File: src/rtl/pcx_req_sched.sv
// Round-robin scheduler sharing one PCX request port between NREQ requesters.
// Tracks per-destination credits and issues CAS1/CAS2 atomic pairs back-to-back.
module pcx_req_sched #(
  parameter int NREQ   = 4,
  parameter int W      = 124,
  parameter int MAXCRD = 2
) (
  input  logic            clk,
  input  logic            rst,
  input  logic [NREQ-1:0] req_vld,
  input  logic [NREQ-1:0] req_atom,
  input  logic [5*NREQ-1:0] req_dest,
  input  logic [W*NREQ-1:0] req_data,
  output logic [NREQ-1:0] req_ack,
  output logic [4:0]      spc_pcx_req_pq,
  output logic            spc_pcx_atom_pq,
  output logic [W-1:0]    spc_pcx_data_pa,
  input  logic [4:0]      pcx_spc_grant_px,
  output logic            crd_err,
  output logic            atom_err
);

  localparam int ND  = 5;
  localparam int CW  = $clog2(MAXCRD + 1);
  localparam int CW2 = CW + 2;
  localparam int PW  = $clog2(NREQ);

  typedef enum logic {IDLE, ATOM2} state_t;

  typedef struct packed {
    logic [4:0] dest;
    logic       atom;
  } pq_t;

  state_t          state, state_n;
  logic [PW-1:0]   ptr, ptr_n;
  logic [PW-1:0]   owner, owner_n;
  logic [4:0]      own_dest, own_dest_n;
  logic [CW-1:0]   credit [ND];
  logic [CW-1:0]   crd_n  [ND];
  pq_t             pq_q, pq_n;
  logic [W-1:0]    d1_q, d1_n;
  logic [W-1:0]    data_pa_q;

  logic [NREQ-1:0] elig;
  logic [4:0]      di;
  logic [CW2-1:0]  av, nd;
  logic            win_vld;
  logic [PW-1:0]   win, cand;
  logic [NREQ-1:0] ack;
  logic [4:0]      dec_dest, refund;
  logic            dec2;
  logic            aerr_set, cerr_set;
  logic [CW2-1:0]  cs;

  always_comb begin
    elig = '0;
    di   = '0;
    av   = '0;
    nd   = '0;
    for (int i = 0; i < NREQ; i++) begin
      di = req_dest[5*i +: 5];
      av = '0;
      for (int d = 0; d < ND; d++)
        if (di[d]) av = av | {2'b00, credit[d]};
      nd = req_atom[i] ? CW2'(2) : CW2'(1);
      elig[i] = req_vld[i] && $onehot(di) && (av >= nd);
    end
  end

  always_comb begin
    win_vld = 1'b0;
    win     = '0;
    cand    = '0;
    for (int k = 0; k < NREQ; k++) begin
      cand = PW'((int'(ptr) + k) % NREQ);
      if (!win_vld && elig[cand]) begin
        win_vld = 1'b1;
        win     = cand;
      end
    end
  end

  always_comb begin
    state_n    = state;
    ptr_n      = ptr;
    owner_n    = owner;
    own_dest_n = own_dest;
    ack        = '0;
    pq_n       = '0;
    d1_n       = '0;
    dec_dest   = '0;
    dec2       = 1'b0;
    refund     = '0;
    aerr_set   = 1'b0;
    unique case (state)
      IDLE: begin
        if (win_vld) begin
          ack[win]  = 1'b1;
          pq_n.dest = req_dest[5*int'(win) +: 5];
          pq_n.atom = req_atom[win];
          d1_n      = req_data[W*int'(win) +: W];
          dec_dest  = pq_n.dest;
          dec2      = pq_n.atom;
          ptr_n     = PW'((int'(win) + 1) % NREQ);
          if (pq_n.atom) begin
            state_n    = ATOM2;
            owner_n    = win;
            own_dest_n = pq_n.dest;
          end
        end
      end
      ATOM2: begin
        // second half rides on the credit reserved by the first
        state_n = IDLE;
        if (req_vld[owner]) begin
          ack[owner] = 1'b1;
          pq_n.dest  = own_dest;
          d1_n       = req_data[W*int'(owner) +: W];
        end else begin
          aerr_set = 1'b1;
          refund   = own_dest;
        end
      end
      default: state_n = IDLE;
    endcase
  end

  always_comb begin
    cerr_set = 1'b0;
    cs       = '0;
    for (int d = 0; d < ND; d++) begin
      cs = {2'b00, credit[d]} + CW2'(pcx_spc_grant_px[d]) + CW2'(refund[d]);
      if (dec_dest[d]) cs = cs - (dec2 ? CW2'(2) : CW2'(1));
      if (cs > CW2'(MAXCRD)) cs = CW2'(MAXCRD);
      crd_n[d] = cs[CW-1:0];
      if (pcx_spc_grant_px[d] && credit[d] == CW'(MAXCRD)) cerr_set = 1'b1;
    end
  end

  always_ff @(posedge clk) begin
    if (rst) begin
      state     <= IDLE;
      ptr       <= '0;
      owner     <= '0;
      own_dest  <= '0;
      pq_q      <= '0;
      d1_q      <= '0;
      data_pa_q <= '0;
      crd_err   <= 1'b0;
      atom_err  <= 1'b0;
      for (int d = 0; d < ND; d++) credit[d] <= CW'(MAXCRD);
    end else begin
      state     <= state_n;
      ptr       <= ptr_n;
      owner     <= owner_n;
      own_dest  <= own_dest_n;
      pq_q      <= pq_n;
      d1_q      <= d1_n;
      data_pa_q <= d1_q;
      crd_err   <= crd_err | cerr_set;
      atom_err  <= atom_err | aerr_set;
      for (int d = 0; d < ND; d++) credit[d] <= crd_n[d];
    end
  end

  assign req_ack         = rst ? '0 : ack;
  assign spc_pcx_req_pq  = pq_q.dest;
  assign spc_pcx_atom_pq = pq_q.atom;
  assign spc_pcx_data_pa = data_pa_q;

endmodule

File: config.mk
export PLATFORM = asap7
export DESIGN_NAME = pcx_req_sched
export DESIGN_NICKNAME = d
export VERILOG_FILES = /design/src/rtl/pcx_req_sched.sv
export SDC_FILE = /design/constraint.sdc
export NUM_CORES = 1
export LEC_CHECK = 0
export ABC_AREA = 1
export BUFFER_PORTS_ARGS = -buffer_cell BUFx4_ASAP7_75t_R
export CORE_MARGIN = 1.2
export CORE_UTILIZATION = 53
export CORNER = BC
export CTS_CLUSTER_SIZE = 8
export DETAILED_ROUTE_END_ITERATION = 8
export PLACE_DENSITY = 0.9
export SLEW_MARGIN = 40
export SYNTH_ARGS = -nofsm -noshare
export SYNTH_HDL_FRONTEND = slang
export SYNTH_SLANG_ARGS = --single-unit
File: constraint.sdc
# times in ps, capacitances in fF
create_clock -name clk -period 380 [get_ports clk]
set_clock_uncertainty 5 [all_clocks]
set_input_delay 0 -clock clk [delete_from_list [all_inputs] [get_ports clk]]
set_output_delay 0 -clock clk [all_outputs]
set_load 0.5 [all_outputs]
==> Flow_metrics.wiki, run 1 <==
{| class="wikitable"
! Metric !! Value
|-
| Transition time at the pin with the least slew margin || 183 ps
|-
| Register bit count reported by yosys || approximately 280
|-
| Arrival time at the worst endpoint || 450 ps
|-
| Top-area cell type share of the netlist area || 0.303
|-
| Number of buffers added by the clock tree synthesis step || 40
|-
| Overall die area || 614 um2
|-
| Top flip-flop cell by instance count after synthesis || DFFHQNx1_ASAP7_75t_R
|-
| Worst path slowest cell || DFFHQNx1_ASAP7_75t_R
|-
| Worst slew slack as a fraction of its limit || 0.428
|-
| Largest area contributor in the synthesized netlist || DFFHQNx1_ASAP7_75t_R
|-
| Average size of a mapped cell || 0.128 um2
|-
| DRC || 0
|-
| Startpoint class of the critical path || register
|-
| Maximum clock frequency || 2550 MHz
|-
| DR WL/cell || roughly 3.7 um
|-
| Final design utilization || 0.898
|-
| Instance area at placement || roughly 330 um2
|-
| Cells after synthesis || 2066
|-
| Diodes inserted || 0
|-
| Place WS || -0.774 ps
|-
| Sequential fraction of the synthesis area || 0.303
|-
| Starting density of the core || 0.537
|-
| Final antenna-violating net count || 0
|-
| Cell leakage power || 267 nW
|-
| Biggest area contributors in the synthesized netlist || DFFHQNx1_ASAP7_75t_R (30%), AO22x1_ASAP7_75t_R (22%), OAI21x1_ASAP7_75t_R (11%), AOI21x1_ASAP7_75t_R (8.2%), NOR2x1_ASAP7_75t_R (6.7%)
|-
| Power per Cell Area || 24500 nW/um2
|-
| Iteration-0 DRC count of the detailed router || ~940
|-
| RSZ-0062 raised after global routing || yes
|-
| Top fanout value on the critical path || 15
|-
| Core Area || 494 um2
|-
| Setup ws final || -12.6 ps
|-
| Number of warnings printed during yosys synthesis || 2
|-
| Die height || 24.8 um
|-
| Result of the run || finished with violations
|-
| Number of vias per cell || 8.71
|-
| Io pins || 667
|-
| Maximum ir drop on the vdd rail || 12.2 mV
|-
| CP most frequent cell || OAI21x1_ASAP7_75t_R
|-
| Nets || about 4500
|-
| Clock-pin slew of the registers on the worst-case setup and hold paths || 8 ps
|-
| Slowest stage delay, CP || 41 ps
|-
| Area of the mapped netlist || 265 um2
|-
| Clock insertion delay at the later pin of the skew report || just over 70 ps
|-
| Cell with the most instances after synthesis || AO22x1_ASAP7_75t_R
|-
| Number of hold violations in the final report || 119
|-
| Synth top cells by count || AO22x1_ASAP7_75t_R (435), DFFHQNx1_ASAP7_75t_R (276), OAI21x1_ASAP7_75t_R (247)
|-
| Data required time of the critical path || about 440 ps
|-
| Via total after detailed routing || 35900
|-
| Clock Tree Buf Depth || 3
|-
| Sink count of the clock tree || roughly 280
|-
| Floorplan row count || slightly above 80
|-
| Max-cap viol count || 0
|-
| Clock tree from TritonCTS || built
|-
| Global-route wire length before repair || 15.5 mm
|-
| Vias in the first global route || 26200
|-
| Clock Root Buffer || BUFx8_ASAP7_75t_R
|-
| Leftover overflow at the end of global routing || 0
|-
| Fraction of final layout cells sized beyond drive strength 1 || 0.552
|-
| Cell-by-cell trace of the critical path || BUFx3 -> OAI21x1 -> NAND2x1 -> NAND3x1 -> OAI21x1 -> OAI21x1 -> AOI21x1 -> NOR2x1 -> BUFx6f -> NAND2x1 -> INVx1 -> OAI21x1 -> BUFx3 -> BUFx12f -> NOR2x1 -> OAI21x1 -> BUFx2 -> AOI21x1 -> OAI21x1 -> OAI21x1 -> OR2x2
|-
| Area Growth Syn to Fin || 67.1%
|-
| Placed wire-length estimate || 6.62 mm
|-
| Global router's overall resource usage || 0.202
|-
| Endpoint type of the worst setup path || register
|-
| IO buf count || 666
|-
| Worst hold-check path type || in -> reg
|-
| Number of fill cells || 1062
|-
| Violated checks || hold timing, setup timing
|-
| Total nets after synthesis || 2602
|-
| Count of unique library cells instantiated by Yosys || 34
|-
| Shortest clock period the worst path allows after layout || 393 ps
|-
| Cell area after layout || 444 um2
|-
| Async set-reset flop share out of synthesis || 0
|-
| Final setup fails || a little under 90
|-
| Final critical-path share of the clock period || 1.03
|-
| H-tree levels || 2
|-
| Max-slew violation count || 0
|-
| Number of search-and-repair iterations in the first detailed-routing pass || 5
|-
| Horizontal die dimension || approximately 25 um
|-
| Total routed wirelength || 15.1 mm
|-
| Worst hold slack || -35.1 ps
|-
| Setup Crit Path Kind || reg -> reg
|-
| Largest net degree at the start of global routing || 126
|-
| Routability-driven placement congestion ratio || 0.670
|}
## timing repair
action,4_1_cts,5_1_grt
hold endpoints to repair,169,132
hold buffers,569,687
setup endpoints to repair,4,145
setup buffers,23,19
pin swaps,18,38
gates cloned,3,3
## layout make-up
cell class              instances  area [um2]  share of cell area
clock buffers                  41        12.4              0.0280
clock inverters                 3        1.01             0.00227
inverters                     213        9.58              0.0216
multi-input cells            1394         163               0.367
flip-flops and latches        276        80.6               0.182
well taps                     164        4.78              0.0108
repair buffers               2025         172               0.389
## layer usage
metal	vias up	routed length [um]	global-route usage
M7	-	43	0.000730
M2	17200	3260	0.397
M3	5707	7110	0.414
M5	79	1770	0.0916
M6	24	47	0.000101
M1	11200	-	-
M4	1664	2900	0.0839
## state kept, by name, summed over array words and instances (netlist names), 2 cells and up
signal,count
credit,10
owner,2
spc_pcx_req_pq,5
own_dest,5
d1_q,124
spc_pcx_data_pa,124
ptr,2
## report_power, final
group | switching (mW) | leakage, nW | internal [mW] | total [mW]
clock network | 0.567 | 13.1 | 0.941 | 1.51
registers | 0.138 | 45.0 | 1.60 | 1.74
logic | 4.26 | 209 | 3.38 | 7.64
## path summary, 6_finish.rpt
check | from | endpoint | slack (ps) | depth (start not counted)
max reg2reg | credit[0][0]$_SDFF_PP0_ | credit[0][5]$_SDFF_PP1_ | -13 | 21
max | credit[0][0]$_SDFF_PP0_ | credit[0][5]$_SDFF_PP1_ | -13 | 21
min reg2reg | d1_q[111]$_SDFF_PP0_ | spc_pcx_data_pa[111]$_SDFF_PP0_ | 21 | 1
min | req_data[150] | d1_q[26]$_SDFF_PP0_ | -35 | 4
## cell families after synthesis
logic type	share of synthesized area
AND/OR/NAND/NOR	0.133
flip-flops	0.303
buffers and inverters	0.0874
adder cells (fa/ha/maj)	0.00385
AO/OA/AOI/OAI	0.461
XOR/XNOR	0.0109
## critical path, delay by kind of cell, from the launching register on
kind / cells / cell delay (ps)
and+or+nand+nor: 6 / 91
AOI/OAI and AO/OA: 9 / 124
buffers and inverters: 6 / 109
DFF: 1 / 41
## layout by cell type, fill, tap and decap left out, types with 2 or more instances in the layout
master                instances
BUFx2_ASAP7_75t_R          1250
BUFx4_ASAP7_75t_R           665
AO22x1_ASAP7_75t_R          416
DFFHQNx1_ASAP7_75t_R        270
OAI21x1_ASAP7_75t_R         247
INVx1_ASAP7_75t_R           200
NOR2x1_ASAP7_75t_R          194
AOI21x1_ASAP7_75t_R         187
NAND2x1_ASAP7_75t_R         130
BUFx3_ASAP7_75t_R            68
AO221x1_ASAP7_75t_R          62
BUFx16f_ASAP7_75t_R          40
BUFx6f_ASAP7_75t_R           24
AND2x2_ASAP7_75t_R           20
AO22x2_ASAP7_75t_R           19
AO21x1_ASAP7_75t_R           18
OA21x2_ASAP7_75t_R           12
NOR2x2_ASAP7_75t_R           11
AOI22x1_ASAP7_75t_R          11
XNOR2x2_ASAP7_75t_R          10
AND3x1_ASAP7_75t_R           10
INVx2_ASAP7_75t_R             9
XOR2x2_ASAP7_75t_R            8
NAND3x1_ASAP7_75t_R           8
NOR3x1_ASAP7_75t_R            7
BUFx8_ASAP7_75t_R             7
DFFHQNx2_ASAP7_75t_R          6
BUFx4f_ASAP7_75t_R            6
BUFx12f_ASAP7_75t_R           6
OR2x2_ASAP7_75t_R             5
FAx1_ASAP7_75t_R              5
INVx3_ASAP7_75t_R             4
OAI22x1_ASAP7_75t_R           4
OA211x2_ASAP7_75t_R           3
NAND2x2_ASAP7_75t_R           2
## stage by stage
stage               std cells  power, mW  setup TNS, ps
finish                   4116       10.9           -451
CTS                      3409       9.57              0
floorplan                2066       6.47              0
global placement         2770       7.39              0
global route             4116       10.9           -650
detailed placement       2770       7.46         -0.774
Power figures use the tool's default switching activity.
==> run 2: changes to the inputs <==
- CORE_UTILIZATION: 53 -> 57
- PLACE_DENSITY: 0.9 -> 0.95
- clock period: 380 -> 470 ps (I/O delays scaled with it)
==> Flow_metrics.wiki, run 2 (synthesized netlist as in run 1, its figures left out) <==
{| class="wikitable"
! Metric !! Value
|-
| Result of the run || finished with violations
|-
| Violated checks || hold timing, setup timing
|-
| Number of non-filler instances in the completed layout || 4031 (-2.1%)
|-
| Most used cells in the layout excluding fill and tap cells || BUFx2_ASAP7_75t_R (1231), BUFx4_ASAP7_75t_R (665), AO22x1_ASAP7_75t_R (433)
|-
| Logic pwr share || 0.732 (+0.030)
|-
| Clock-pin slew of the registers on the worst-case setup and hold paths || 8 ps (about the same)
|-
| Maximum clock frequency || 2080 MHz (-18%)
|-
| Top fanout value on the critical path || 35 (+20)
|-
| Dpl cells || 2746 (-0.87%)
|-
| Total routed wirelength || 15.9 mm (+5.2%)
|-
| Count of cells along the worst register-to-register path || 19 (-9.5%)
|-
| Shortest clock period the worst path allows after layout || 481 ps (+88.5 ps)
|-
| DRC || 0 (unchanged)
|-
| Overall power of the completed layout || 9.87 mW (-9.3%)
|-
| Global-route wire length before repair || 15.7 mm (+1.6%)
|-
| Cell area after layout || 434 um2 (-2.0%)
|-
| Leftover overflow at the end of global routing || 0 (unchanged)
|-
| Maximum ir drop on the vdd rail || 16.1 mV (+31%)
|-
| Switching Fraction || 0.447 (-0.00934)
|-
| Clock Root Buffer || BUFx8_ASAP7_75t_R
|-
| Number of search-and-repair iterations in the first detailed-routing pass || 5 (unchanged)
|-
| Data required time of the critical path || 525 ps (+87 ps)
|-
| Transition time at the pin with the least slew margin || 192 ps (+8.86 ps)
|-
| Worst reg2reg setup slack || -11 ps (about the same)
|-
| Worst slew slack as a fraction of its limit || 0.400 (-0.0277)
|-
| Hold Path Stages || 4 (unchanged)
|-
| Internal power of the cells || 5.46 mW (-7.8%)
|-
| Fraction of final layout cells sized beyond drive strength 1 || 0.533 (-0.0184)
|-
| Clock network fraction of total power || 0.124 (-0.015)
|-
| H-tree levels || 2 (unchanged)
|-
| Final setup fails || 43 (-52%)
|-
| Via total after detailed routing || 36200 (+0.87%)
|-
| Nets || 4407 (-1.8%)
|-
| Cell leakage power || 265 nW (-0.73%)
|-
| Flop pwr share || 0.143 (-0.017)
|-
| Starting density of the core || 0.579 (+0.0414)
|-
| Start point of the critical path || credit[0][8]$_SDFF_PP0_
|-
| R2R Path End || d1_q[49]$_SDFF_PP0_
|-
| Final antenna-violating net count || 0 (unchanged)
|-
| RSZ-0062 raised after global routing || yes
|-
| Floorplan row count || 79 (-3.7%)
|-
| Power per Cell Area || 22700 nW/um2 (-7.5%)
|-
| Worst hold-check path type || in -> reg
|-
| Iteration-0 DRC count of the detailed router || 1119 (+19%)
|-
| Die height || 24.0 um (-3.2%)
|-
| Final critical-path share of the clock period || 1.02 (-0.00948)
|-
| Switching power total || 4.41 mW (-11%)
|-
| Max-cap viol count || 0 (unchanged)
|-
| IO buf count || 666 (unchanged)
|-
| Most common library cell in the layout ignoring fill and taps || BUFx2_ASAP7_75t_R
|-
| Endpoint type of the worst setup path || register
|-
| Setup ws final || -11.2 ps (+1.46 ps)
|-
| Horizontal die dimension || 24.0 um (-3.2%)
|-
| Overall die area || 575 um2 (-6.3%)
|-
| Place WS || 53.2 ps (+54.0 ps)
|-
| Clock tree from TritonCTS || built
|-
| Placed wire-length estimate || 6.57 mm (-0.81%)
|-
| Io pins || 667 (unchanged)
|-
| Arrival time at the worst endpoint || 536 ps (+86 ps)
|-
| Sink count of the clock tree || 276 (unchanged)
|-
| Routability-driven placement congestion ratio || 0.623 (-7.0%)
|-
| Number of vias per cell || 8.97 (+3.0%)
|-
| Largest net degree at the start of global routing || 126 (unchanged)
|-
| Max-slew violation count || 0 (unchanged)
|-
| Endpoint with the worst hold slack || d1_q[8]$_SDFF_PP0_
|-
| Setup total negative slack || -220 ps (+230 ps)
|-
| Worst hold slack || -31.6 ps (+3.53 ps)
|-
| DR WL/cell || 3.95 um (+7.4%)
|-
| Launch instance of the worst min-delay path || req_data[256]
|-
| Startpoint class of the critical path || register
|-
| Diodes inserted || 0 (unchanged)
|-
| Area Growth Syn to Fin || 63.7%
|-
| Clock insertion delay at the later pin of the skew report || 74 ps (+2 ps)
|-
| Number of hold violations in the final report || 67 (-44%)
|-
| Setup Crit Path Kind || reg -> reg
|-
| Global router's overall resource usage || 0.217 (+0.0150)
|-
| Clock Tree Buf Depth || 3 (unchanged)
|-
| Launch point of the worst reg-to-reg path || credit[0][8]$_SDFF_PP0_
|-
| Number of buffers added by the clock tree synthesis step || 40 (unchanged)
|-
| Instance area at placement || 329 um2 (-0.58%)
|-
| Core Area || 458 um2 (-7.2%)
|-
| Vias in the first global route || 26200 (-0.11%)
|}
-- run 2: cell type report --
type | instances | area [um2]
Timing Repair Buffer | 1945 | 164
Multi-Input combinational cell | 1395 | 162
Sequential cell | 276 | 80.5
Fill cell | 870 | 24.0
Clock buffer | 41 | 12.4
Inverter | 213 | 9.42
Tap cell | 158 | 4.61
Clock inverter | 3 | 1.01
-- run 2: worst max-delay path by stage --
| stage | cells past startpoint | slack [ps] | endpoint |
|---|---|---|---|
| floorplan | 18 | 106 | own_dest[3]$_SDFFE_PP0P_ |
| global placement | 15 | 62 | d1_q[95]$_SDFF_PP0_ |
| detailed placement | 17 | 53 | own_dest[4]$_SDFFE_PP0P_ |
| CTS | 14 | 0.9 | req_ack[3] |
| global route | 14 | -15 | req_ack[2] |
| finish | 19 | -11 | d1_q[49]$_SDFF_PP0_ |
-- run 2: worst max-delay path, cell delays in order, from the launching register on --
cell and delay [ps]:
DFFHQNx1_ASAP7_75t_R 65, INVx1_ASAP7_75t_R 23, AOI22x1_ASAP7_75t_R 19, AOI21x1_ASAP7_75t_R 13, OAI21x1_ASAP7_75t_R 16, OAI21x1_ASAP7_75t_R 13
AOI21x1_ASAP7_75t_R 19, NOR2x1_ASAP7_75t_R 23, NOR2x1_ASAP7_75t_R 20, AO21x1_ASAP7_75t_R 18, NOR2x1_ASAP7_75t_R 32, NOR2x2_ASAP7_75t_R 41
BUFx3_ASAP7_75t_R 42, AO22x1_ASAP7_75t_R 27, BUFx2_ASAP7_75t_R 16, OAI21x1_ASAP7_75t_R 7, BUFx2_ASAP7_75t_R 17, AOI21x1_ASAP7_75t_R 9
BUFx2_ASAP7_75t_R 19, BUFx2_ASAP7_75t_R 14
-- run 2: routing by layer --
metal | global-route usage | wire length (um)
M2 | 0.405 | 3270
M3 | 0.455 | 7200
M4 | 0.0903 | 3130
M5 | 0.107 | 2100
M6 | 0.00348 | 112
M7 | 0.00318 | 109
-- run 2: power by group through the flow --
stage	clock (mW)	sequential (mW)	combinational, mW
floorplan	0	1.39	3.84
global placement	0	1.40	4.49
detailed placement	0	1.40	4.54
CTS	1.17	1.39	5.61
global route	1.23	1.41	7.23
finish	1.23	1.41	7.22
-- run 2: timing repair --
item	CTS	global route
resized for setup	0	3
endpoints found under the setup margin	0	13
hold buffers	559	673
setup buffers	0	2
endpoints found under the hold margin	170	168
-- run 2: stage by stage --
| stage | util | hold WS [ps] |
|---|---|---|
| 3_5_place_dp | 0.718 | 28.1 |
| 4_1_cts | 0.836 | -43.0 |
| 5_1_grt | 0.948 | -33.4 |
| 3_3_place_gp | 0.718 | 27.9 |
| 2_1_floorplan | - | 10.3 |
| 6_report | 0.948 | -31.6 |
==> run 3: changes to the inputs <==
- BUFFER_PORTS_ARGS: -buffer_cell BUFx4_ASAP7_75t_R -> default
- CORE_MARGIN: 1.2 -> 1.5
- CORE_UTILIZATION: 57 -> 69
- DONT_BUFFER_PORTS: default -> 1
==> Flow_metrics.wiki, run 3 (synthesized netlist as in run 1, its figures left out) <==
{| class="wikitable"
! Metric !! Value
|-
| Sequential cell area || 80.6 um2 (+0.11%)
|-
| Overall die area || 511 um2 (-11%)
|-
| DR WL/cell || 4.26 um (+7.9%)
|-
| Result of the run || finished with violations
|-
| Clock tree from TritonCTS || built
|-
| Core Area || 380 um2 (-17%)
|-
| Logic pwr share || 0.740 (+0.008)
|-
| Area Growth Syn to Fin || 28.6%
|-
| Number of hold violations in the final report || 124 (+85%)
|-
| Internal power of the cells || 4.46 mW (-18%)
|-
| Data required time of the critical path || 535 ps (+11 ps)
|-
| H-tree levels || 2 (unchanged)
|-
| Iteration-0 DRC count of the detailed router || 1087 (-2.9%)
|-
| Number of search-and-repair iterations in the first detailed-routing pass || 5 (unchanged)
|-
| Io pins || 667 (unchanged)
|-
| Fraction of final layout cells sized beyond drive strength 1 || 0.385 (-0.148)
|-
| Hold Path Stages || 3 (-1)
|-
| Worst hold slack || -58.8 ps (-27.2 ps)
|-
| Clock Tree Buf Depth || 3 (unchanged)
|-
| Switching Fraction || 0.468 (+0.0212)
|-
| Startpoint class of the critical path || register
|-
| Horizontal die dimension || 22.6 um (-5.7%)
|-
| Overall power of the completed layout || 8.37 mW (-15%)
|-
| Clock insertion delay at the later pin of the skew report || 76 ps (+2 ps)
|-
| Starting density of the core || 0.698 (+0.119)
|-
| Setup Crit Path Kind || reg -> reg
|-
| Violated checks || hold timing, slew limit, setup timing
|-
| Diodes inserted || 0 (unchanged)
|-
| Global router's overall resource usage || 0.222 (+0.00531)
|-
| Maximum ir drop on the vdd rail || 8.31 mV (-48%)
|-
| Arrival time at the worst endpoint || 554 ps (+18 ps)
|-
| Leftover overflow at the end of global routing || 0 (unchanged)
|-
| Worst slew slack as a fraction of its limit || -0.296 (-0.696)
|-
| Final antenna-violating net count || 0 (unchanged)
|-
| Clock network fraction of total power || 0.092 (-0.032)
|-
| Count of cells along the worst register-to-register path || 20 (+1)
|-
| Max-slew violation count || 74 (+74)
|-
| Setup ws final || -18.8 ps (-7.65 ps)
|-
| Flop pwr share || 0.168 (+0.025)
|-
| Final critical-path share of the clock period || 1.04 (+0.0163)
|-
| Multi-input gate area || 162 um2 (about the same)
|-
| Nets || 3459 (-22%)
|-
| Global-route wire length before repair || 14.0 mm (-11%)
|-
| Number of vias per cell || 9.97 (+11%)
|-
| Clock Root Buffer || BUFx4_ASAP7_75t_R
|-
| Number of buffers added by the clock tree synthesis step || 40 (unchanged)
|-
| Most common library cell in the layout ignoring fill and taps || BUFx2_ASAP7_75t_R
|-
| Shortest clock period the worst path allows after layout || 489 ps (+7.65 ps)
|-
| Setup total negative slack || -198 ps (+22.3 ps)
|-
| Routability-driven placement congestion ratio || 0.613 (-1.6%)
|-
| Vias in the first global route || 22900 (-13%)
|-
| Sink count of the clock tree || 276 (unchanged)
|-
| Endpoint type of the worst setup path || register
|-
| Place WS || 41.9 ps (-11.3 ps)
|-
| Die height || 22.6 um (-5.7%)
|-
| Total routed wirelength || 13.1 mm (-18%)
|-
| Final setup fails || 21 (-51%)
|-
| Placed wire-length estimate || 6.00 mm (-8.6%)
|-
| Maximum clock frequency || 2050 MHz (-1.6%)
|-
| DRC || 0 (unchanged)
|-
| Final design utilization || 0.898 (-0.0497)
|-
| Most used cells in the layout excluding fill and tap cells || BUFx2_ASAP7_75t_R (939), AO22x1_ASAP7_75t_R (435), DFFHQNx1_ASAP7_75t_R (269)
|-
| Transition time at the pin with the least slew margin || 415 ps (+223 ps)
|-
| Switching power total || 3.92 mW (-11%)
|-
| Clock-pin slew of the registers on the worst-case setup and hold paths || 13 ps (+4 ps)
|-
| IO buf count || 0 (-100%)
|-
| Top fanout value on the critical path || 11 (-69%)
|-
| Worst hold-check path type || in -> reg
|-
| Largest net degree at the start of global routing || 126 (unchanged)
|-
| Power per Cell Area || 24500 nW/um2 (+8.0%)
|-
| Floorplan row count || 72 (-8.9%)
|-
| Via total after detailed routing || 30600 (-15%)
|-
| Number of fill cells || 811 (-6.8%)
|-
| Cell leakage power || 191 nW (-28%)
|-
| Max-cap viol count || 0 (unchanged)
|}
run 3: cell types whose count changed in the layout (fill, tap and decap cells not counted), moves of 2 or more:
cell,delta
BUFx4_ASAP7_75t_R,-660
BUFx2_ASAP7_75t_R,-292
BUFx16f_ASAP7_75t_R,-38
BUFx8_ASAP7_75t_R,+31
BUFx3_ASAP7_75t_R,+7
BUFx24_ASAP7_75t_R,+6
DFFHQNx1_ASAP7_75t_R,-6
DFFHQNx2_ASAP7_75t_R,+6
INVx1_ASAP7_75t_R,-5
INVx2_ASAP7_75t_R,+5
AO22x1_ASAP7_75t_R,+2
AO22x2_ASAP7_75t_R,-2
BUFx4f_ASAP7_75t_R,+2
INVx3_ASAP7_75t_R,-2
run 3: final timing paths:
kind	start	endpoint	slack, ps
hold / removal	req_data[338]	d1_q[90]$_SDFF_PP0_	-59
setup / recovery	credit[0][4]$_SDFF_PP0_	own_dest[3]$_SDFFE_PP0P_	-19
hold reg to reg	d1_q[74]$_SDFF_PP0_	spc_pcx_data_pa[74]$_SDFF_PP0_	25
setup reg to reg	credit[0][4]$_SDFF_PP0_	own_dest[3]$_SDFFE_PP0P_	-19
run 3: worst max-delay path, cell delays in order (launching register included):
cell and delay, ps:
DFFHQNx1_ASAP7_75t_R 57, INVx2_ASAP7_75t_R 21, AOI22x1_ASAP7_75t_R 24, INVx1_ASAP7_75t_R 13, OAI21x1_ASAP7_75t_R 12, AOI21x1_ASAP7_75t_R 14, AOI21x1_ASAP7_75t_R 12, NOR2x1_ASAP7_75t_R 18
NOR2x1_ASAP7_75t_R 20, NOR2x1_ASAP7_75t_R 22, AO21x1_ASAP7_75t_R 23, NOR2x1_ASAP7_75t_R 36, BUFx3_ASAP7_75t_R 38, AOI21x1_ASAP7_75t_R 15, BUFx2_ASAP7_75t_R 22, NOR2x2_ASAP7_75t_R 29
NOR2x2_ASAP7_75t_R 28, INVx3_ASAP7_75t_R 20, AO21x1_ASAP7_75t_R 18, NOR2x1_ASAP7_75t_R 8, BUFx2_ASAP7_75t_R 14
run 3: area by class of cell:
cell class,instances,share of cell area
Sequential cell,276,0.236
Inverter,213,0.0279
Timing Repair Buffer,996,0.225
Tap cell,144,0.0123
Multi-Input combinational cell,1396,0.476
Clock buffer,45,0.0224
run 3: per-layer routing:
metal  track usage  vias up  wire, um
M7               0        -        84
M6         0.00484       36        90
M5           0.131      117      1890
M4           0.133     1916      2790
M3           0.447     5452      5670
M2           0.381    14000      2570
M1               -     9102         -
run 3: power by group through the flow:
stage	Combinational (mW)	Sequential, mW	Clock, mW
5_1_grt	6.20	1.41	0.773
3_3_place_gp	4.14	1.40	0
6_report	6.20	1.41	0.767
4_1_cts	4.86	1.38	0.729
3_5_place_dp	4.22	1.41	0
2_1_floorplan	3.84	1.39	0
run 3: stage by stage:
stage               instances  cell area (um2)
finish                   3070              341
global route             3070              341
CTS                      2533              300
detailed placement       2064              261
global placement         2061              260
floorplan                2066              265
run 3: what timing repair did:
item                                    CTS  global route
endpoints found under the hold margin   248           131
pin swaps                                 2             6
hold buffers                            424           516
setup buffers                             0            13
endpoints found under the setup margin    1            38
gates cloned                              0             3
